File: src/rtl/sync_fifo_pkg.sv
// Shared types for the single-clock FIFO.
// The operation code is {read accepted, write accepted} and selects how the occupancy count moves.
package sync_fifo_pkg;

    typedef enum logic [1:0] {
        OP_IDLE  = 2'b00,
        OP_WRITE = 2'b01,
        OP_READ  = 2'b10,
        OP_BOTH  = 2'b11
    } fifo_op_e;

endpackage

File: src/rtl/sync_fifo_mem.sv
// Register array for the FIFO: one write port and one registered read port.
// Only the read register is reset; the array itself keeps its contents.
module sync_fifo_mem #(
    parameter int DEPTH = 8,
    parameter int WIDTH = 8,
    parameter int AW    = 3
) (
    input  logic             clk_i,
    input  logic             rst_ni,
    input  logic             we_i,
    input  logic [AW-1:0]    waddr_i,
    input  logic [WIDTH-1:0] wdata_i,
    input  logic             re_i,
    input  logic [AW-1:0]    raddr_i,
    output logic [WIDTH-1:0] rdata_o
);

    logic [WIDTH-1:0] mem_q [DEPTH];
    logic [WIDTH-1:0] rdata_q;

    always_ff @(posedge clk_i) begin
        if (we_i) begin
            mem_q[waddr_i] <= wdata_i;
        end
    end

    // A read of the slot being written on the same edge returns the old word.
    always_ff @(posedge clk_i or negedge rst_ni) begin
        if (!rst_ni) begin
            rdata_q <= '0;
        end else if (re_i) begin
            rdata_q <= mem_q[raddr_i];
        end
    end

    assign rdata_o = rdata_q;

endmodule

File: src/rtl/sync_fifo.sv
// Single-clock FIFO with registered read data, full/empty and
// programmable almost-full/almost-empty flags decoded from the count.
module sync_fifo
    import sync_fifo_pkg::*;
#(
    parameter int DEPTH = 8,
    parameter int LEVEL = 2,
    parameter int WIDTH = 8
) (
    input  logic             clk,
    input  logic             reset,
    input  logic             w_en,
    input  logic [WIDTH-1:0] write_data,
    input  logic             r_en,
    output logic [WIDTH-1:0] read_data,
    output logic             afull,
    output logic             full,
    output logic             aempty,
    output logic             empty
);

    localparam int AW = (DEPTH > 1) ? $clog2(DEPTH) : 1;
    localparam int CW = $clog2(DEPTH + 1);

    logic [AW-1:0] wr_ptr_q, wr_ptr_d;
    logic [AW-1:0] rd_ptr_q, rd_ptr_d;
    logic [CW-1:0] count_q, count_d;
    logic          wr_accept;
    logic          rd_accept;
    fifo_op_e      op;

    function automatic logic [AW-1:0] ptr_inc(input logic [AW-1:0] p);
        return (p == AW'(DEPTH - 1)) ? '0 : p + AW'(1);
    endfunction

    // A full FIFO still takes a write when the head leaves on the same edge.
    assign wr_accept = w_en && (!full || r_en);
    assign rd_accept = r_en && !empty;

    always_comb begin
        op       = fifo_op_e'({rd_accept, wr_accept});
        wr_ptr_d = wr_accept ? ptr_inc(wr_ptr_q) : wr_ptr_q;
        rd_ptr_d = rd_accept ? ptr_inc(rd_ptr_q) : rd_ptr_q;
        count_d  = count_q;
        case (op)
            OP_WRITE: count_d = count_q + CW'(1);
            OP_READ:  count_d = count_q - CW'(1);
            default:  count_d = count_q;
        endcase
    end

    always_ff @(posedge clk or negedge reset) begin
        if (!reset) begin
            wr_ptr_q <= '0;
            rd_ptr_q <= '0;
            count_q  <= '0;
        end else begin
            wr_ptr_q <= wr_ptr_d;
            rd_ptr_q <= rd_ptr_d;
            count_q  <= count_d;
        end
    end

    sync_fifo_mem #(
        .DEPTH (DEPTH),
        .WIDTH (WIDTH),
        .AW    (AW)
    ) u_mem (
        .clk_i   (clk),
        .rst_ni  (reset),
        .we_i    (wr_accept),
        .waddr_i (wr_ptr_q),
        .wdata_i (write_data),
        .re_i    (rd_accept),
        .raddr_i (rd_ptr_q),
        .rdata_o (read_data)
    );

    assign full   = (count_q == CW'(DEPTH));
    assign afull  = (count_q >= CW'(DEPTH - LEVEL));
    assign empty  = (count_q == '0);
    assign aempty = (count_q <= CW'(LEVEL));

endmodule

File: config.mk
export PLATFORM = asap7
export DESIGN_NAME = sync_fifo
export DESIGN_NICKNAME = d
export VERILOG_FILES = /design/src/rtl/sync_fifo_pkg.sv /design/src/rtl/sync_fifo_mem.sv /design/src/rtl/sync_fifo.sv
export SDC_FILE = /design/constraint.sdc
export NUM_CORES = 1
export LEC_CHECK = 0
export BUFFER_PORTS_ARGS = -buffer_cell BUFx4_ASAP7_75t_R
export CORE_ASPECT_RATIO = 2
export CORE_UTILIZATION = 50
export CORNER = WC
export DETAILED_ROUTE_END_ITERATION = 8
export PLACE_DENSITY = 0.66
export SETUP_SLACK_MARGIN = 30.0
export SLEW_MARGIN = 30
export SYNTH_ARGS = -nofsm -noshare
export SYNTH_HDL_FRONTEND = slang
export SYNTH_SLANG_ARGS = --single-unit
export TNS_END_PERCENT = 30
File: constraint.sdc
# times in ps, capacitances in fF
create_clock -name clk -period 979 [get_ports clk]
set_input_delay 97.9 -clock clk [delete_from_list [all_inputs] [get_ports clk]]
set_output_delay 97.9 -clock clk [all_outputs]
set_load 2 [all_outputs]
==> impl.org <==
** Run status
- The run finished with clean final reports.

** Critical path
- Data on the critical path is required at its endpoint by about 1000 ps.
- On the critical path, the stage with the largest delay is an instance of DFFASRHQNx1.
- Setup slack on the worst reg-to-reg path comes out at 463 ps.
- In this run the number of cells on the critical path is 6.
- In this run the critical register-to-register path is captured at count_q[1].
- Critical path endpoint :: count_q[1]
- Family of cells with the greatest summed delay on the critical path :: compound AO/OA/AOI/OAI gates
- The startpoint identified for the worst register-to-register timing path is count_q[0].
- The worst setup path is launched from a register.
- Tracing the worst setup path back leads to its startpoint at count_q[0].
- Crit-path max FO :: 9
- Buffers and inverters on the worst path :: 0
- The cell that appears most often on the critical path is OA211x2.
- Measured in cells, the most critical reg-to-reg path has a length of 6.
- In this design, the stage delay of the slowest critical-path cell is 147 ps.
- The critical path in this run is classified as reg -> reg.
- The critical path goes through NAND3x2 > OA211x2 > FAx1 > OA211x2 > AO22x1 > NOR2x1.
- CP Data Arrival Time :: 580 ps
- Endpoint class of the critical path :: register

** Global routing
- Busiest grt layer :: M3
- The first global-routing pass estimated roughly 1.8 mm of wire.
- In the global route stage, M3 resource usage came out at 18.71%.
- Summed over all layers, the global routing overflow is 0.
- Entering global routing, the biggest net connects 68 pins.
- The via count of the first global-routing pass came to 3743.
- Global-route track usage on M2 :: around 16%
- Global-route track usage on M4 :: 1.949%
- Overall fraction of global-route tracks in use :: roughly 8.0%

** Floorplanning
- Measured along the x axis, the die boundary spans 9.852 um.
- The core region is 119.7 sq um.
- Die outline height :: 17.70 um
- Number of rows in the core area :: 57
- Initial Util :: 51.52%
- In this run the count of I/O pins placed on the die edge is 24.
- The die covers about 170 sq um.

** Synth
- Post-synthesis cell area :: between 60 and 70 sq um
- The cell count after synthesis came out at 469.
- After synthesis, the cell types taking the most area are DFFHQNx1, DFFASRHQNx1, AO21x1.
- The largest total area in the synthesized netlist belongs to DFFHQNx1.
- Share of flip-flops with an asynchronous set or reset after synthesis :: 21.95%
- Sequential fraction of the synthesis area :: roughly two fifths
- For this run, the number of Yosys warnings is 1.
- Mean instance size in the synthesized netlist :: approximately 0.13 sq um
- Synthesis inferred 82 register bits.
- The number of different library cells used by synthesis comes to 35.
- The share of synthesized area in the top cell type comes to 30.27%.
- Most used DFF post-synth :: DFFHQNx1

** Pwr
- VDD sags by at most roughly 1.6 mV.
- Leak Pwr :: 676.9 nW
- Power Dens Cells :: 6330 nW/um^2

** CTS
- Maximum number of buffers from clock root to sink :: 2
- Root buffer selected by CTS :: BUFx4
- Counting the buffers created by CTS gives 9.
- The tree built by TritonCTS fans out to 82 sinks.
- Worst-path clk slew :: roughly 36 ps
- Latest clock arrival within the worst-skew pair :: 94 ps
- In this run the number of H-tree levels came out at 3.
- Cts-stage hold buffer count :: 0
- Cts repair resizes :: 0
- TritonCTS built the clock tree.
- The number of setup buffers added after CTS is 0.

** Timing
- Of the available clock period, the critical path in the final layout requires 52.66%.
- In this run the tightest slew margin relative to its limit is 32.10%.
- Setup repair after global routing left no endpoint under its margin.
- Setup violations remaining at the end of the flow were counted as 0.
- After layout, the minimum clock period comes to 515.6 ps.
- Once routing completed, OpenROAD measured the worst setup slack at 463.4 ps.
- Max-slew violation total from the final report :: 0
- Across the routed clock network, the largest skew measured is 6.535 ps.
- In the final timing run, aggregate negative setup slack is 0 ps.
- Max Fclk :: 1.940 GHz
- The final number of hold-violating endpoints came to 0.
- Worst slew pin tran :: approximately 220 ps

** Detailed routing
- Drt wl/cell :: 1.804 um
- DRT iter0 DRCs :: 78
- In the routed layout, each cell is associated on average with a via count of 6.342.
- First-pass DRT Iterations :: 3
- The routed design has 1.097 mm of wire.
- The detailed router placed 3856 vias in this run.
- Once detail routing completed, the nets flagged for antenna violations numbered 0.
- After detailed routing, the number of remaining DRC violations is 0.

** Placement
- Port buffering added 23 buffers.
- Detailed placement finished with a half-perimeter wire length of 801.6 um.
- Worst slack after detailed placement :: 462.8 ps
- Routability congestion estimate :: between 0.5 and 0.6

** Final layout
- Leaving out fill and tap cells, the most frequent cells in the layout are INVx1, AO21x1, DFFHQNx1, NOR2x1, BUFx4.
- The repair_antennas step left the layout with diodes totalling 0.
- Net count, final :: around 500
- Measured on the finished design, the core utilization comes to 55.80%.
- Area growth from synthesis to layout :: 8.300%
- Fraction of layout cells with a size suffix above 1 :: approximately 25%
- Filler Cell Count :: about 650

** Min path
- In this run the worst hold path is classified as in -> async.

** Flow run
- Across the run, the number of max-cap violations was 0.
[per-stage QoR]
| stage | hold WS, ps | cell area, sq um | instances | total power (W) |
|---|---|---|---|---|
| 2_1_floorplan | 69.65 | 62.40 | 486 | 0.0003523 |
| 3_3_place_gp | 96.67 | 64.71 | 592 | 0.0003677 |
| 3_5_place_dp | 96.59 | 64.71 | 592 | 0.0003699 |
| 4_1_cts | 7.016 | 66.76 | 608 | 0.0004239 |
| 5_1_grt | 2.599 | 66.78 | 608 | 0.0004385 |
| 6_report | 8.673 | 66.78 | 608 | 0.0004227 |
[area by class of cell]
type	count	area [sq um]	share of cell area, %
Tie cell	18	0.7873	1.179
Inverter	67	2.945	4.410
Sequential cell	82	25.49	38.17
Tap cell	114	3.324	4.978
Clock inverter	2	0.1750	0.2620
Multi-Input combinational cell	285	29.57	44.28
Clock buffer	14	1.881	2.817
Timing Repair Buffer	26	2.610	3.908
[Yosys cell counts (2+ instances only)]
cell type and count:
AND2x2 8, AND3x1 27, AND4x1 19, AO211x2 2, AO21x1 66, AO21x2 17, AO22x1 9, BUFx12f 2
BUFx2 13, BUFx3 8, BUFx4f 5, BUFx6f 6, DFFASRHQNx1 18, DFFHQNx1 64, INVx1 67, NAND2x1 26
NAND2x2 3, NAND3x2 2, NOR2x1 36, OA211x2 15, OA21x2 17, OA31x2 8, OAI21x1 2, OR2x6 2
OR3x1 5, OR4x1 12, XNOR2x2 2
[where the power goes]
part | switching (W) | leakage, nW | total [W] | internal [W]
clock network | 0.0000264 | 37.0 | 0.0000559 | 0.0000294
registers | 0.0000244 | 239 | 0.000170 | 0.000146
logic | 0.0000983 | 401 | 0.000197 | 0.0000978
[worst min path at each step]
stage | end | slack [ps] | cells past startpoint
after detailed placement | u_mem.mem_q[2][2] | 97 | 2
after global routing | count_q[3] | 3 | 1
after global placement | u_mem.mem_q[2][2] | 97 | 2
after CTS | rd_ptr_q[0] | 7 | 1
final | count_q[3] | 9 | 1
after floorplan | count_q[0] | 70 | 0
[cells by family after synthesis]
logic type      Yosys count  share of synthesized area, %
simple gates            142                         22.32
buf+inv                 101                         10.64
other cells               1                       0.07094
flops                    82                         41.33
xor+xnor                  4                         1.064
fa+ha+maj                 1                        0.3310
compound gates          138                         24.24
[layer usage]
metal / wire (um) / up-vias
M1: - / 1597
M2: 395 / 2140
M3: 634 / 105
M4: 48 / 14
M5: 18 / 0
M6: 0 / 0
M7: 0 / -
[sequential cells by signal, indices dropped and copies added, names as in the netlist]
| signal | cells |
|---|---|
| u_mem.mem_q | 64 |
| wr_ptr_q | 3 |
| rd_ptr_q | 3 |
| u_mem.rdata_o | 8 |
| count_q | 4 |
(Power assumes the default switching activity.)
